### src/rtl/vec_seq_ctrl_if.sv
// rtl/vec_seq_ctrl_if.sv - instruction handshake channel into the vector sequencer
interface vec_seq_ctrl_if #(
  parameter int N_W = 8
);
  logic           instr_valid;
  logic           instr_ready;
  logic [3:0]     opcode;
  logic [N_W-1:0] imm;

  modport master (output instr_valid, output opcode, output imm, input instr_ready);
  modport slave  (input instr_valid, input opcode, input imm, output instr_ready);
endinterface

### src/rtl/vec_seq_ctrl.sv
// rtl/vec_seq_ctrl.sv - multi-cycle vector sequencer (optional VSEQ_AUTOINC_EN: advance i/j by n after each vector op)
module vec_seq_ctrl #(
  parameter int ADDR_W = 8,
  parameter int N_W    = 8
) (
  input  logic              clk,
  input  logic              rst,
  vec_seq_ctrl_if.slave     instr,
  output logic [ADDR_W-1:0] rd_addr_o,
  output logic [ADDR_W-1:0] wr_addr_o,
  output logic              vec_alu_op_o,
  output logic              r_mem_1_o,
  output logic              r_mem_2_o,
  output logic              w_mem_2_o,
  output logic              w_mem_3_o,
  output logic              busy_o,
  output logic              done_o,
  output logic [ADDR_W-1:0] i_idx_o,
  output logic [ADDR_W-1:0] j_idx_o,
  output logic [N_W-1:0]    n_len_o
);

  localparam logic [3:0] OP_INCRI = 4'b0000;
  localparam logic [3:0] OP_INCRJ = 4'b0001;
  localparam logic [3:0] OP_SETN  = 4'b0010;
  localparam logic [3:0] OP_SUMFV = 4'b0011;
  localparam logic [3:0] OP_MULFV = 4'b0100;

  typedef enum logic [1:0] {IDLE, RUN, DRAIN} state_e;

  state_e            state_q;
  logic [ADDR_W-1:0] i_q, j_q;
  logic [N_W-1:0]    n_q;
  logic [N_W-1:0]    k_q;
  logic [ADDR_W-1:0] rd_addr_q, wr_addr_q;
  logic              rd_en_q, wr_en_q, mul_q, done_q;

  logic              accept;
  logic [N_W-1:0]    k_d;
  logic              last_elem;

  assign instr.instr_ready = (state_q == IDLE);
  assign accept            = instr.instr_valid && (state_q == IDLE);
  assign k_d               = k_q + N_W'(1);
  assign last_elem         = (k_q == n_q - N_W'(1));

  // Sequencer FSM: scalar index updates in IDLE, element streaming in RUN, final write + done in DRAIN
  always_ff @(posedge clk or posedge rst) begin
    if (rst) begin
      state_q   <= IDLE;
      i_q       <= '0;
      j_q       <= '0;
      n_q       <= '0;
      k_q       <= '0;
      rd_addr_q <= '0;
      wr_addr_q <= '0;
      rd_en_q   <= 1'b0;
      wr_en_q   <= 1'b0;
      mul_q     <= 1'b0;
      done_q    <= 1'b0;
    end else begin
      done_q <= 1'b0;
      case (state_q)
        IDLE: begin
          rd_en_q <= 1'b0;
          wr_en_q <= 1'b0;
          if (accept) begin
            case (instr.opcode)
              OP_INCRI: i_q <= i_q + ADDR_W'(instr.imm);
              OP_INCRJ: j_q <= j_q + ADDR_W'(instr.imm);
              OP_SETN:  n_q <= instr.imm;
              OP_SUMFV, OP_MULFV: begin
                mul_q     <= (instr.opcode == OP_MULFV);
                k_q       <= '0;
                rd_addr_q <= i_q;
                if (n_q != '0) begin
                  state_q <= RUN;
                  rd_en_q <= 1'b1;
                end else begin
                  // empty vector: one DRAIN cycle with done and no enables
                  state_q <= DRAIN;
                  done_q  <= 1'b1;
                end
              end
              default: ;
            endcase
          end
        end
        RUN: begin
          // the ALU result for the element just read is written one cycle later
          wr_en_q   <= 1'b1;
          wr_addr_q <= j_q + ADDR_W'(k_q);
          if (last_elem) begin
            state_q <= DRAIN;
            rd_en_q <= 1'b0;
            done_q  <= 1'b1;
          end else begin
            k_q       <= k_d;
            rd_addr_q <= i_q + ADDR_W'(k_d);
          end
        end
        DRAIN: begin
          state_q   <= IDLE;
          rd_en_q   <= 1'b0;
          wr_en_q   <= 1'b0;
          k_q       <= '0;
          rd_addr_q <= '0;
          wr_addr_q <= '0;
`ifdef VSEQ_AUTOINC_EN
          i_q <= i_q + ADDR_W'(n_q);
          j_q <= j_q + ADDR_W'(n_q);
`else
          i_q <= i_q;
          j_q <= j_q;
`endif
        end
        default: state_q <= IDLE;
      endcase
    end
  end

  assign rd_addr_o    = rd_addr_q;
  assign wr_addr_o    = wr_addr_q;
  assign vec_alu_op_o = mul_q;
  assign r_mem_1_o    = rd_en_q & mul_q;
  assign r_mem_2_o    = rd_en_q & ~mul_q;
  assign w_mem_2_o    = wr_en_q & mul_q;
  assign w_mem_3_o    = wr_en_q & ~mul_q;
  assign busy_o       = (state_q != IDLE);
  assign done_o       = done_q;
  assign i_idx_o      = i_q;
  assign j_idx_o      = j_q;
  assign n_len_o      = n_q;

endmodule

### src/flat_wrapper.sv
// flat-port wrapper written by rule: the top's interface ports become plain ports
module vec_seq_ctrl_flat 
#(
  parameter int ADDR_W = 8,
  parameter int N_W    = 8
)
  (clk, rst, rd_addr_o, wr_addr_o, vec_alu_op_o, r_mem_1_o, r_mem_2_o, w_mem_2_o, w_mem_3_o, busy_o, done_o, i_idx_o, j_idx_o, n_len_o, instr_instr_valid, instr_opcode, instr_imm, instr_instr_ready);
  vec_seq_ctrl_if #(.N_W(N_W)) instr_i ();
  input  logic clk;
  input  logic rst;
  output logic [ADDR_W-1:0] rd_addr_o;
  output logic [ADDR_W-1:0] wr_addr_o;
  output logic vec_alu_op_o;
  output logic r_mem_1_o;
  output logic r_mem_2_o;
  output logic w_mem_2_o;
  output logic w_mem_3_o;
  output logic busy_o;
  output logic done_o;
  output logic [ADDR_W-1:0] i_idx_o;
  output logic [ADDR_W-1:0] j_idx_o;
  output logic [N_W-1:0] n_len_o;
  input wire logic [$bits(instr_i.instr_valid)-1:0] instr_instr_valid;
  input wire logic [$bits(instr_i.opcode)-1:0] instr_opcode;
  input wire logic [$bits(instr_i.imm)-1:0] instr_imm;
  output wire logic [$bits(instr_i.instr_ready)-1:0] instr_instr_ready;
  assign instr_i.instr_valid = instr_instr_valid;
  assign instr_i.opcode = instr_opcode;
  assign instr_i.imm = instr_imm;
  assign instr_instr_ready = instr_i.instr_ready;
  vec_seq_ctrl #(.ADDR_W(ADDR_W), .N_W(N_W)) u_core (.clk(clk), .rst(rst), .instr(instr_i), .rd_addr_o(rd_addr_o), .wr_addr_o(wr_addr_o), .vec_alu_op_o(vec_alu_op_o), .r_mem_1_o(r_mem_1_o), .r_mem_2_o(r_mem_2_o), .w_mem_2_o(w_mem_2_o), .w_mem_3_o(w_mem_3_o), .busy_o(busy_o), .done_o(done_o), .i_idx_o(i_idx_o), .j_idx_o(j_idx_o), .n_len_o(n_len_o));
endmodule
### config.mk
export PLATFORM = ihp-sg13g2
export DESIGN_NAME = vec_seq_ctrl_flat
export DESIGN_NICKNAME = d
export VERILOG_FILES = /design/src/rtl/vec_seq_ctrl_if.sv /design/src/rtl/vec_seq_ctrl.sv /design/src/flat_wrapper.sv
export SDC_FILE = /design/constraint.sdc
export NUM_CORES = 1
export LEC_CHECK = 0
export BUFFER_PORTS_ARGS = -buffer_cell sg13g2_buf_2
export CORE_ASPECT_RATIO = 0.5
export CORE_UTILIZATION = 29
export DETAILED_ROUTE_END_ITERATION = 8
export SYNTH_ARGS = -nofsm -noshare
export SYNTH_HDL_FRONTEND = slang
export SYNTH_SLANG_ARGS = --single-unit
### constraint.sdc
create_clock -name clk -period 2 [get_ports clk]
set_input_delay 0 -clock clk [delete_from_list [all_inputs] [get_ports clk]]
set_output_delay 0 -clock clk [all_outputs]
set_load 0.03 [all_outputs]
== Word level (Yosys, flattened, before mapping) ==
Cells that the tools add are included.

* Register bits: 54
* Latch bits: 0
* Memory bits (writable): 0
* ROM bits: 0
* Bits of input ports: 15
* Output and inout port bits: 48
* Logic and storage cells: 75
* Memories: 0

* Add/sub/neg operators: 6
* Multipliers: 0
* Div/mod/pow operators: 0
* Order comparisons: 0
* Equal/unequal tests: 11
* Shift-type cells: 0
* Muxes and demuxes: 25
* Bitwise operators: 5
* Reductions and logical operators: 17

{| class="wikitable"
|+ Operators with widths
! cell !! count
|-
| 2-to-1 mux 8 bit || 6
|-
| case mux 8 bit (3 select lines) || 2
|-
| adder 8 bit || 4
|-
| case mux 8 bit (2 select lines) || 1
|-
| AND reduction 3 bit || 5
|-
| adder 8 x 1 -> 8 bit (second input constant) || 1
|-
| == test 4 x 2 -> 1 bit (second input constant) || 2
|-
| == test 8 bit || 1
|-
| 2-to-1 mux 1 bit || 8
|-
| 2-to-1 mux 2 bit || 4
|-
| nonzero test 8 bit || 1
|-
| subtractor 8 x 1 -> 8 bit (second input constant) || 1
|-
| inequality test 2 x 1 -> 1 bit (second input constant) || 3
|-
| nonzero test 2 bit || 3
|-
| AND 1 bit || 4
|-
| == test 4 x 1 -> 1 bit (second input constant) || 1
|-
| == test 4 x 3 -> 1 bit (second input constant) || 1
|-
| zero test 4 bit || 1
|-
| case mux 1 bit (2 select lines) || 2
|-
| case mux 2 bit (2 select lines) || 1
|-
| AND reduction 4 bit || 1
|-
| OR reduction 2 bit || 2
|-
| case mux 1 bit (3 select lines) || 1
|-
| nonzero test 3 bit || 1
|-
| other kinds (7) || 7
|}

== Longest topological paths before layout ==
Gate-level depths: netlist of the first run.

* Depth after elaboration: 5
* Mapped depth: 11
* Mapped depth without buffers: 8

== Worst setup path after synthesis of the first run ==
OpenSTA, ideal clock, no wires.

* Path type: register to register
* Start: reg u_core.n_q[1], in the netlist u_core.n_len_o[1]
* End: reg u_core.rd_addr_q[1], in the netlist u_core.rd_addr_o[1]
* Data arrival time: 1.460 ns
* Required time: 1.878 ns
* Path slack: 0.418 ns
* Stages on the path, launching flop included: 11
* Buffers on the path: 3
* Period minus slack after synthesis: 1.582 ns
* Path through: dfrbpq_1 buf_8 nor4_2 xnor2_1 nand3b_1 a221oi_1 a21oi_2 nor2_2 buf_8 buf_16 mux2_1

* Cells in the longest elaborated chain, start to end: 4

{| class="wikitable"
|+ RTL lines
! element !! line !! source
|-
| from (decl) || vec_seq_ctrl.sv:33 || <nowiki>logic [N_W-1:0] n_q;</nowiki>
|-
| from (signal assigned) || vec_seq_ctrl.sv:71 || <nowiki>OP_SETN: n_q <= instr.imm;</nowiki>
|-
| subtractor 8 x 1 -> 8 bit || vec_seq_ctrl.sv:45 || <nowiki>assign last_elem = (k_q == n_q - N_W'(1));</nowiki>
|-
| == test 8 bit || vec_seq_ctrl.sv:45 ||
|-
| inequality test 2 bit (no source line) || n/a ||
|-
| AND reduction 4 bit (no source line) || n/a ||
|-
| to (signal assigned) || vec_seq_ctrl.sv:75 || <nowiki>rd_addr_q <= i_q;</nowiki>
|-
| to (signal assigned) || vec_seq_ctrl.sv:99 || <nowiki>rd_addr_q <= i_q + ADDR_W'(k_d);</nowiki>
|-
| to (decl) || vec_seq_ctrl.sv:35 || <nowiki>logic [ADDR_W-1:0] rd_addr_q, wr_addr_q;</nowiki>
|}

Every way passes these cells.
A chain may end at the register's enable or synchronous reset.

== Worst setup path in the final report of the first run ==
* Start: reg u_core.n_q[1], in the netlist u_core.n_len_o[1]
* End: reg u_core.k_q[5]

* Cells in the longest elaborated chain, start to end: 4

{| class="wikitable"
|+ RTL lines
! element !! line !! source
|-
| subtractor 8 x 1 -> 8 bit || vec_seq_ctrl.sv:45 ||
|-
| == test 8 bit || vec_seq_ctrl.sv:45 ||
|-
| inequality test 2 bit (no source line) || n/a ||
|-
| AND reduction 4 bit (no source line) || n/a ||
|-
| to (signal assigned) || vec_seq_ctrl.sv:98 || <nowiki>k_q <= k_d;</nowiki>
|-
| to (decl) || vec_seq_ctrl.sv:34 || <nowiki>logic [N_W-1:0] k_q;</nowiki>
|}

Every way passes these cells.

==> metrics.md, run 1 <==
| Metric | Value |
|---|---|
| DRT iter0 DRCs | `between 200 and 250` |
| Crit path capture | `u_core.k_q[5]` |
| Post-Route WL | `about 15000 um` |
| Clock-pin slew of the registers on the worst-case setup and hold paths | `0.03 ns` |
| Layout overhead on the synthesized area | `8.42%` |
| Max-slew headroom | `0.801` |
| RSZ-0062 raised after global routing | `no` |
| Clk buf depth | `2` |
| Min Tclk post-route | `~1.8 ns` |
| Crit-path slowest cell | `dfrbpq_1` |
| Static Leak | `between 1000 and 1500 nW` |
| Power Density | `696 nW/um^2` |
| CP Launch Type | `flop` |
| Crit end category | `flop` |
| # IOs | `63` |
| Worst R2R Start | `u_core.n_len_o[1]` |
| Final setup fails | `0` |
| Number of vias per cell | `about 6.1` |
| Final total power | `approximately 5.5 mW` |
| Ant diodes | `0` |
| Syn avg cell area | `roughly 14 sq um` |
| Worst skew pair latency | `~0.18 ns` |
| Final setup TNS | `0 ns` |
| Yosys cell types | `33` |
| Chip Height | `between 100 and 150 um` |
| Worst-margin pin slew | `around 0.50 ns` |
| R2R setup slack | `about 0.22 ns` |
| Root Driver | `buf_8` |
| Final Hold Violating Endpoints | `0` |
| Critical Path RT | `between 2 and 2.5 ns` |
| Global-route total usage across every layer | `0.0516` |
| Crit path launch | `u_core.n_len_o[1]` |
| Initial Utilization | `0.297` |
| Arr. time, crit path | `between 1.5 and 2 ns` |
| Cts repair resizes | `0` |
| H-tree Lvls | `3` |
| Final worst slack | `between 0.2 and 0.25 ns` |
| Pre-Repair DR Iteration Count | `4` |
| Register area share after synthesis | `0.365` |
| Detail Placement HPWL | `11800 um` |
| Max FO, Critical Path | `8` |
| Die width | `~260 um` |
| Post-Syn Nets | `between 500 and 600` |
| CTS sink count | `between 50 and 60` |
| Status | `completed` |
| RR Endpoint | `u_core.k_q[5]` |
| Pin count of the biggest net entering global routing | `9` |
| Post-layout util | `0.322` |
| Ratio of cells with drive above 1 in the final layout | `0.139` |
| Max Cap Viol | `0` |
| Final Max Tran Viols | `0` |
| Yosys reg bits | `54` |
| Clock Skews | `0.00336 ns` |
| Number of stages on the worst setup path | `9` |
| Synth Instances | `slightly above 500` |
| Crit-path leading delay family | `compound AO/OA/AOI/OAI gates` |
| Initial antenna violation count | `0` |
| Peak supply drop | `between 0.008 and 0.009 V` |
| Via count | `between 3000 and 4000` |
| Hold Crit Class | `input pin to flop` |
| Max-fanout violation count | `0` |
| # DRC | `0` |
| RD Place Congestion | `around 0.45` |
| Grt total ovfl | `0` |
| First-pass GRT wire length | `between 20000 and 25000 um` |
| Synth Warn # | `1` |
| Hold-fix buffers, CTS | `0` |
| Min-delay src | `instr_opcode[2]` |
| Number of port buffers | `62` |
| Post-CTS Setup Bufs | `0` |
| Remaining antenna violation count | `0` |
| Tapcells | `0` |
| Highest clock rate | `approximately 560 MHz` |
| Most common cell on crit path | `o21ai_1` |
| NumNets Final | `590` |
| # rows | `29` |
| Core area | `about 24000 sq um` |
| CP max stage delay | `0.24 ns` |
| Most common cell after layout, fill and taps aside | `buf_2` |
| Total CTS buffers | `9` |
| Crit path buf inv count | `1` |
| Top FF cell, synth | `dfrbpq_1` |
| Synth Cell Area | `approximately 7300 sq um` |
| Critical-path cell list | `nor4_2 > xnor2_1 > nand3b_1 > a221oi_1 > a21oi_2 > nor2_2 > buf_1 > o21ai_1 > o21ai_1` |
| Worst reg2reg path depth | `9` |
| CTS tree | `built` |
| Hold path depth | `3` |
| CP Class | `flop to flop` |
| Drt wl/cell | `between 20 and 30 um` |
| Via count of the first global-routing pass | `approximately 3400` |
| Worst slack at placement | `around 0.24 ns` |
| Most frequent cells in the layout | `buf_2 (65), nand2_1 (55), dfrbpq_1 (54)` |
| Tcrit/Tclk final | `0.890` |
| Die area | `approximately 38000 sq um` |
## power breakdown
group / switching [mW] / internal, mW
clock network: 0.270 / 0.334
registers: 0.338 / 2.08
logic: 1.46 / 0.999
total: 2.07 / 3.41
## through the flow
stage | cell area, sq um | cells | hold slack [ns]
after floorplan | 7260 | 507 | 0.0945
after global placement | 7650 | 564 | 0.199
after detailed placement | 7650 | 564 | 0.202
after CTS | 7870 | 575 | 0.0105
after global routing | 7870 | 575 | 0.0184
final | 7870 | 575 | 0.0210
## worst reg2reg max path: stages (launching register included)
cell and delay [ns]:
dfrbpq_1 0.24, nor4_2 0.21, xnor2_1 0.13, nand3b_1 0.10, a221oi_1 0.23, a21oi_2 0.19, nor2_2 0.18, buf_1 0.19
o21ai_1 0.12, o21ai_1 0.06
## final cells by class
| cell class | count | area, sq um |
|---|---|---|
| clock inverters | 2 | 10.9 |
| flip-flops and latches | 54 | 2650 |
| fillers | 1651 | 16600 |
| inverters | 17 | 92.5 |
| multi-input cells | 385 | 4000 |
| repair buffers | 108 | 909 |
| clock buffers | 9 | 212 |
## flip-flops by register name, summed over array words and instances (netlist names)
| signal | flops |
|---|---|
| u_core.j_idx_o | 8 |
| u_core.done_o | 1 |
| u_core.rd_addr_o | 8 |
| u_core.k_q | 8 |
| u_core.vec_alu_op_o | 1 |
| u_core.wr_en_q | 1 |
| u_core.state_q | 2 |
| u_core.n_len_o | 8 |
| u_core.wr_addr_o | 8 |
| u_core.i_idx_o | 8 |
| u_core.rd_en_q | 1 |
## cells in the mapped netlist, drive strengths merged, types with 6 or more instances
cell    count  area share
nand2      55       0.055
dfrbpq     54        0.36
buf        51       0.072
xnor2      49       0.098
nor2       47       0.048
a21oi      43       0.055
o21ai      41       0.051
mux2       19       0.048
inv        17       0.013
and2       15       0.019
nor2b      14       0.018
nor3       12       0.015
a221oi     11       0.022
or2        11       0.014
nand2b     10       0.013
nand3       9       0.011
nor4        9       0.017
xor2        9       0.018
a22oi       8       0.012
nand4       6      0.0090
## logic make-up after synthesis
family          Yosys count  synth area share
buf+inv                  68            0.0845
xor+xnor                 58             0.116
simple gates            202             0.243
flops                    54             0.365
compound gates          106             0.145
mux                      19            0.0475
## worst min-delay path by stage
stage	end	slack, ns
after detailed placement	u_core.vec_alu_op_o	0.20
after floorplan	u_core.vec_alu_op_o	0.09
after CTS	u_core.vec_alu_op_o	0.01
final	u_core.vec_alu_op_o	0.02
after global routing	u_core.vec_alu_op_o	0.02
after global placement	u_core.vec_alu_op_o	0.20
## per-layer routing
layer / vias to the layer above / wire [um] / share of wire / global-route usage
Metal5: - / 0 / 0 / 0
Metal4: 0 / 424 / 0.029 / 0
Metal3: 69 / 6100 / 0.42 / 0.0784
Metal1: 1875 / - / - / -
Metal2: 1562 / 8050 / 0.55 / 0.133
Note: power is estimated with default switching activity, not from simulation.
==> inputs of run 2 (changes only) <==
--- a/config.mk
+++ b/config.mk
@@ -5,10 +5,10 @@
 export SDC_FILE = /design/constraint.sdc
 export NUM_CORES = 1
 export LEC_CHECK = 0
-export BUFFER_PORTS_ARGS = -buffer_cell sg13g2_buf_2
 export CORE_ASPECT_RATIO = 0.5
 export CORE_UTILIZATION = 29
 export DETAILED_ROUTE_END_ITERATION = 8
+export DONT_BUFFER_PORTS = 1
 export SYNTH_ARGS = -nofsm -noshare
 export SYNTH_HDL_FRONTEND = slang
 export SYNTH_SLANG_ARGS = --single-unit
==> run 2 against run 1 <==
Sequential power rose by 14%. Critical path depth shrank 1. Cell area decreased by 4.2%. Fmax grew 0.78%. Largest cell class unchanged. Highest routed layer unchanged.
==> metrics.md, run 2 (synthesized netlist as in run 1, its figures left out) <==
| Metric | Value |
|---|---|
| Static Leak | `1080 nW (was 1070 nW)` |
| Total CTS buffers | `9 (unchanged)` |
| Die area | `38000 sq um (unchanged)` |
| Die width | `259 um (unchanged)` |
| Detail Placement HPWL | `11800 um (about the same)` |
| Max-fanout violation count | `0 (unchanged)` |
| Global-route total usage across every layer | `0.0519 (was 0.0516)` |
| Crit end category | `flop (unchanged)` |
| Hold Crit Class | `input pin to flop (unchanged)` |
| Via count | `3401 (was 3506)` |
| Arr. time, crit path | `1.82 ns (was 1.83 ns)` |
| Max-slew headroom | `0.815 (was 0.801)` |
| Worst-margin pin slew | `0.464 ns (was 0.500 ns)` |
| H-tree Lvls | `3 (unchanged)` |
| RSZ-0062 raised after global routing | `no (unchanged)` |
| DRT iter0 DRCs | `270 (was 226)` |
| Worst skew pair latency | `0.18 ns (about the same)` |
| CP Class | `flop to flop (unchanged)` |
| Highest clock rate | `566 MHz (was 562 MHz)` |
| Initial Utilization | `0.297 (unchanged)` |
| Post-Route WL | `14800 um (was 14600 um)` |
| Min Tclk post-route | `1.77 ns (was 1.78 ns)` |
| Final worst slack | `0.234 ns (was 0.220 ns)` |
| Power Density | `697 nW/um^2 (was 696 nW/um^2)` |
| Root Driver | `buf_8 (unchanged)` |
| Critical-path cell list | `nor4_2 > xnor2_1 > nand3b_1 > a221oi_1 > a21oi_2 > nor2_2 > buf_1 > mux2_1 (was nor4_2 > xnor2_1 > nand3b_1 > a221oi_1 > a21oi_2 > nor2_2 > buf_1 > o21ai_1 > o21ai_1)` |
| Placement Cell Area | `7140 sq um (was 7650 sq um)` |
| Chip Height | `147 um (unchanged)` |
| Clock-pin slew of the registers on the worst-case setup and hold paths | `0.03 ns (about the same)` |
| Drt wl/cell | `27.8 um (was 25.3 um)` |
| CTS tree | `built (unchanged)` |
| # DRC | `0 (unchanged)` |
| Final setup fails | `0 (unchanged)` |
| Most common cell after layout, fill and taps aside | `nand2_1 (was buf_2)` |
| Via count of the first global-routing pass | `3266 (was 3387)` |
| # IOs | `63 (unchanged)` |
| Final Max Tran Viols | `0 (unchanged)` |
| Initial antenna violation count | `0 (unchanged)` |
| Pre-Repair DR Iteration Count | `4 (unchanged)` |
| Most frequent cells in the layout | `nand2_1 (55), dfrbpq_1 (54), xnor2_1 (49) (was buf_2 (65), nand2_1 (55), dfrbpq_1 (54))` |
| NumNets Final | `546 (was 590)` |
| CTS sink count | `54 (unchanged)` |
| R2R setup slack | `0.23 ns (was 0.22 ns)` |
| Clk buf depth | `2 (unchanged)` |
| Core area | `24500 sq um (unchanged)` |
| Pin count of the biggest net entering global routing | `12 (was 9)` |
| CP max stage delay | `0.29 ns (was 0.24 ns)` |
| Post-CTS Setup Bufs | `0 (unchanged)` |
| Max FO, Critical Path | `7 (was 8)` |
| Status | `completed (unchanged)` |
| Final instance area | `7540 sq um (was 7870 sq um)` |
| Number of port buffers | `0 (was 62)` |
| Tapcells | `0 (unchanged)` |
| Number of vias per cell | `6.40 (was 6.10)` |
| Grt total ovfl | `0 (unchanged)` |
| Peak supply drop | `0.0102 V (was 0.00861 V)` |
| RD Place Congestion | `0.450 (was 0.451)` |
| Post-layout util | `0.308 (was 0.322)` |
| Clock Skews | `0.00503 ns (was 0.00336 ns)` |
| Tcrit/Tclk final | `0.883 (was 0.890)` |
| Layout overhead on the synthesized area | `3.90% (was 8.42%)` |
| First-pass GRT wire length | `22900 um (was 22800 um)` |
| Max Cap Viol | `0 (unchanged)` |
| Final Hold Violating Endpoints | `0 (unchanged)` |
| Worst slack at placement | `0.238 ns (was 0.235 ns)` |
| # rows | `29 (unchanged)` |
| Ant diodes | `0 (unchanged)` |
| Crit-path slowest cell | `dfrbpq_1 (unchanged)` |
| CP Launch Type | `flop (unchanged)` |
| Ratio of cells with drive above 1 in the final layout | `0.0377 (was 0.139)` |
| Final setup TNS | `0 ns (unchanged)` |
| Remaining antenna violation count | `0 (unchanged)` |
| Critical Path RT | `2.06 ns (was 2.05 ns)` |
| Final total power | `5.26 mW (was 5.48 mW)` |
-- run 2: cell types whose count changed in the layout (fill, tap and decap cells not counted), sizes merged --
cell,before,now
buf,117,62
dlygate4sd3,0,11
-- run 2: report_power, final --
part           switching (mW)  internal [mW]
Clock                   0.260          0.334
Sequential              0.674           2.08
Combinational            1.08          0.824
-- run 2: worst max-delay path, delay by kind of cell, from the launching register on --
family / cells / cell delay, ns
multiplexers: 1 / 0.18
AO/OA/AOI/OAI: 2 / 0.41
buffers and inverters: 1 / 0.17
flip-flops: 1 / 0.29
XOR/XNOR: 1 / 0.13
AND/OR/NAND/NOR: 3 / 0.47
-- run 2: worst paths after layout --
check | from | to | cells after the start
max | u_core.n_len_o[3] | u_core.rd_addr_o[3] | 8
min | instr_imm[6] | u_core.j_idx_o[6] | 3
max reg2reg | u_core.n_len_o[3] | u_core.rd_addr_o[3] | 8
min reg2reg | u_core.wr_en_q | u_core.wr_en_q | 2
max in group asynchronous | rst | u_core.n_len_o[2] | 4
min in group asynchronous | rst | u_core.j_idx_o[6] | 1
-- run 2: cell type report --
class / instances / area (sq um)
Multi-Input combinational cell: 385 / 4000
Clock buffer: 9 / 212
Sequential cell: 54 / 2650
Clock inverter: 2 / 10.9
Inverter: 17 / 92.5
Timing Repair Buffer: 64 / 581
Fill cell: 1658 / 16900
-- run 2: per-stage QoR --
step	cells	hold WS (ns)
floorplan	507	0.0945
global placement	509	0.0998
detailed placement	509	0.102
CTS	530	0.0000651
global route	531	0.00999
finish	531	0.0136
-- run 2: per-layer routing --
metal | up-vias | global-route usage | share of wire | routed length [um]
Metal3 | 83 | 0.0759 | 0.41 | 6120
Metal5 | - | 0 | 0 | 0
Metal1 | 1793 | - | - | -
Metal2 | 1525 | 0.136 | 0.56 | 8240
Metal4 | 0 | 0.00195 | 0.028 | 408
-- run 2: what timing repair did --
item / 4_1_cts / 5_1_grt
hold buffers: 10 / 1
resized for setup: 0 / 0
endpoints found under the hold margin: 11 / 2
==> inputs of run 3 (changes only) <==
--- a/config.mk
+++ b/config.mk
@@ -9,6 +9,7 @@
 export CORE_UTILIZATION = 29
 export DETAILED_ROUTE_END_ITERATION = 8
 export DONT_BUFFER_PORTS = 1
+export GPL_TIMING_DRIVEN = 0
 export SYNTH_ARGS = -nofsm -noshare
 export SYNTH_HDL_FRONTEND = slang
 export SYNTH_SLANG_ARGS = --single-unit
==> run 3 against run 2 <==
Count of clock-buffer cells in the layout unchanged. Via count increased by 8.5%. Clock skew decreased by 0.0014 ns. Cell area increased by 5.3%. Wire length increased by 12%. Flip-flop and latch count unchanged. Largest cell class unchanged. Largest power group unchanged.
==> metrics.md, run 3 (synthesized netlist as in run 1, its figures left out) <==
| Metric | Value |
|---|---|
| Clk buf depth | `2 (unchanged)` |
| Root Driver | `buf_8 (unchanged)` |
| CTS tree | `built (unchanged)` |
| Hold Crit Class | `input pin to flop (unchanged)` |
| Internal power | `3.49 mW (was 3.24 mW)` |
| First-pass GRT wire length | `25200 um (was 22900 um)` |
| Net switching power | `2.19 mW (was 2.02 mW)` |
| # rows | `29 (unchanged)` |
| Max FO, Critical Path | `8 (was 7)` |
| # DRC | `0 (unchanged)` |
| Max-fanout violation count | `0 (unchanged)` |
| Final Hold Violating Endpoints | `0 (unchanged)` |
| Max Cap Viol | `0 (unchanged)` |
| Highest routed layer | `Metal4 (unchanged)` |
| Critical Path RT | `2.06 ns (about the same)` |
| Initial antenna violation count | `0 (unchanged)` |
| Placed insts | `548 (was 509)` |
| Crit-path leading delay family | `compound AO/OA/AOI/OAI gates (was simple AND/OR/NAND/NOR gates)` |
| Number of vias per cell | `6.51 (was 6.40)` |
| Final setup fails | `0 (unchanged)` |
| Die width | `259 um (unchanged)` |
| DRT iter0 DRCs | `247 (was 270)` |
| Worst-margin pin slew | `0.305 ns (was 0.464 ns)` |
| Worst skew pair latency | `0.18 ns (about the same)` |
| Detail Placement HPWL | `13300 um (was 11800 um)` |
| CP Launch Type | `flop (unchanged)` |
| Worst R2R Start | `u_core.i_idx_o[1] (was u_core.n_len_o[3])` |
| Arr. time, crit path | `1.91 ns (was 1.82 ns)` |
| Number of port buffers | `0 (unchanged)` |
| Reg power frac | `0.480 (was 0.524)` |
| Min-delay src | `instr_imm[5] (was instr_imm[6])` |
| RD Place Congestion | `0.452 (was 0.450)` |
| Ratio of cells with drive above 1 in the final layout | `0.0847 (was 0.0377)` |
| Clock-pin slew of the registers on the worst-case setup and hold paths | `0.03 ns (about the same)` |
| CTS sink count | `54 (unchanged)` |
| Min Tclk post-route | `1.85 ns (was 1.77 ns)` |
| Final Max Tran Viols | `0 (unchanged)` |
| Total CTS buffers | `9 (unchanged)` |
| Finished Layout Cells | `567 (was 531)` |
| Power Density | `715 nW/um^2 (was 697 nW/um^2)` |
| CP max stage delay | `0.28 ns (was 0.29 ns)` |
| Static Leak | `1070 nW (was 1080 nW)` |
| Die area | `38000 sq um (unchanged)` |
| # IOs | `63 (unchanged)` |
| Grt total ovfl | `0 (unchanged)` |
| Final instance area | `7940 sq um (was 7540 sq um)` |
| Most frequent cells in the layout | `buf_1 (70), nand2_1 (55), xnor2_1 (49) (was nand2_1 (55), dfrbpq_1 (54), xnor2_1 (49))` |
| NumNets Final | `582 (was 546)` |
| Comb power frac | `0.413 (was 0.363)` |
| Sw Share | `0.386 (was 0.384)` |
| Metal3 routed WL | `6860 um (was 6120 um)` |
| Crit-path slowest cell | `dfrbpq_1 (unchanged)` |
| Chip Height | `147 um (unchanged)` |
| Via count of the first global-routing pass | `3564 (was 3266)` |
| Remaining antenna violation count | `0 (unchanged)` |
| Tcrit/Tclk final | `0.927 (was 0.883)` |
| Crit path buf inv count | `3 (was 1)` |
| Status | `completed (unchanged)` |
| Via count | `3689 (was 3401)` |
| Post-Route WL | `16500 um (was 14800 um)` |
| Placement Cell Area | `7560 sq um (was 7140 sq um)` |
| Critical-path cell list | `buf_4 > buf_2 > o21ai_1 > a221oi_1 > buf_2 > nand2_1 > a221oi_1 > xor2_1 > nor2_1 > mux2_1 > mux2_1 (was nor4_2 > xnor2_1 > nand3b_1 > a221oi_1 > a21oi_2 > nor2_2 > buf_1 > mux2_1)` |
| Post-layout util | `0.324 (was 0.308)` |
| Filler cell count | `1609 (was 1658)` |
| Most common cell after layout, fill and taps aside | `buf_1 (was nand2_1)` |
| Initial Utilization | `0.297 (unchanged)` |
| Ant diodes | `0 (unchanged)` |
| Clock Skews | `0.00366 ns (was 0.00503 ns)` |
| Crit end category | `flop (unchanged)` |
| Max-slew headroom | `0.879 (was 0.815)` |
| CP Class | `flop to flop (unchanged)` |
| Layout overhead on the synthesized area | `9.38% (was 3.90%)` |
| Peak supply drop | `0.00708 V (was 0.0102 V)` |
| Global-route total usage across every layer | `0.0580 (was 0.0519)` |
| Crit path launch | `u_core.i_idx_o[1] (was u_core.n_len_o[3])` |
| Tapcells | `0 (unchanged)` |
| Drt wl/cell | `29.1 um (was 27.8 um)` |
| Core area | `24500 sq um (unchanged)` |
| Pre-Repair DR Iteration Count | `4 (unchanged)` |
| Metal2 wire length | `8860 um (was 8240 um)` |
| Highest clock rate | `539 MHz (was 566 MHz)` |
| Pin count of the biggest net entering global routing | `9 (was 12)` |
| H-tree Lvls | `3 (unchanged)` |
| Clock share of power | `0.107 (was 0.113)` |
| Metal4 routed WL | `760 um (was 408 um)` |
[run 3: what timing repair did]
action                                 in CTS  in global routing
pin swaps                                   2                  3
endpoints found under the hold margin       6                  0
hold buffers                                4                  0
gates cloned                                0                  0
setup endpoints to repair                  14                 16
setup buffers                               3                  1
resized for setup                           4                 14
[run 3: per-stage QoR]
step / hold WS (ns) / power (mW) / worst slack [ns] / TNS (ns)
after global placement: 0.0989 / 4.84 / 0.0902 / 0
after floorplan: 0.0945 / 4.34 / 0.418 / 0
final: 0.0178 / 5.68 / 0.145 / 0
after CTS: 0.00887 / 5.66 / 0.0137 / 0
after detailed placement: 0.105 / 5.01 / -0.424 / -2.88
after global routing: 0.0270 / 6.04 / -0.00102 / -0.00102
[run 3: per-layer routing]
layer	up-vias	global-route usage
Metal1	1877	-
Metal2	1695	0.150
Metal3	117	0.0874
Metal4	0	0.00115
Metal5	-	0
[run 3: path summary, 6_finish.rpt]
check / to / slack [ns] / cells past startpoint
worst max-delay path: u_core.rd_addr_o[5] / 0.15 / 11
worst min-delay path: u_core.i_idx_o[5] / 0.02 / 3
worst max register to register: u_core.rd_addr_o[5] / 0.15 / 11
worst min register to register: u_core.rd_en_q / 0.32 / 2
max in group asynchronous: u_core.rd_addr_o[1] / 1.40 / 3
min in group asynchronous: u_core.k_q[7] / 0.29 / 2
[run 3: tightest hold or removal path, cell delays in order]
cell,delay (ns)
xnor2_1,0.05
nand2_1,0.05
xnor2_1,0.05
[run 3: area by class of cell]
cell class | instances | area (sq um) | area share
buffer | 51 | 521 | 0.0656
clock buffer | 9 | 212 | 0.0267
clock inverter | 2 | 10.9 | 0.00137
inverter | 17 | 92.5 | 0.0117
multi-input combinational | 385 | 4020 | 0.506
sequential | 54 | 2660 | 0.335
timing repair buffer | 49 | 428 | 0.0539
[run 3: power groups by stage]
stage          clock network [mW]  registers (mW)  logic, mW
5_1_grt                     0.663            2.79       2.58
6_report                    0.608            2.72       2.35
2_1_floorplan                   0            2.60       1.74
4_1_cts                     0.621            2.75       2.29
3_3_place_gp                    0            2.75       2.08
3_5_place_dp                    0            2.76       2.25
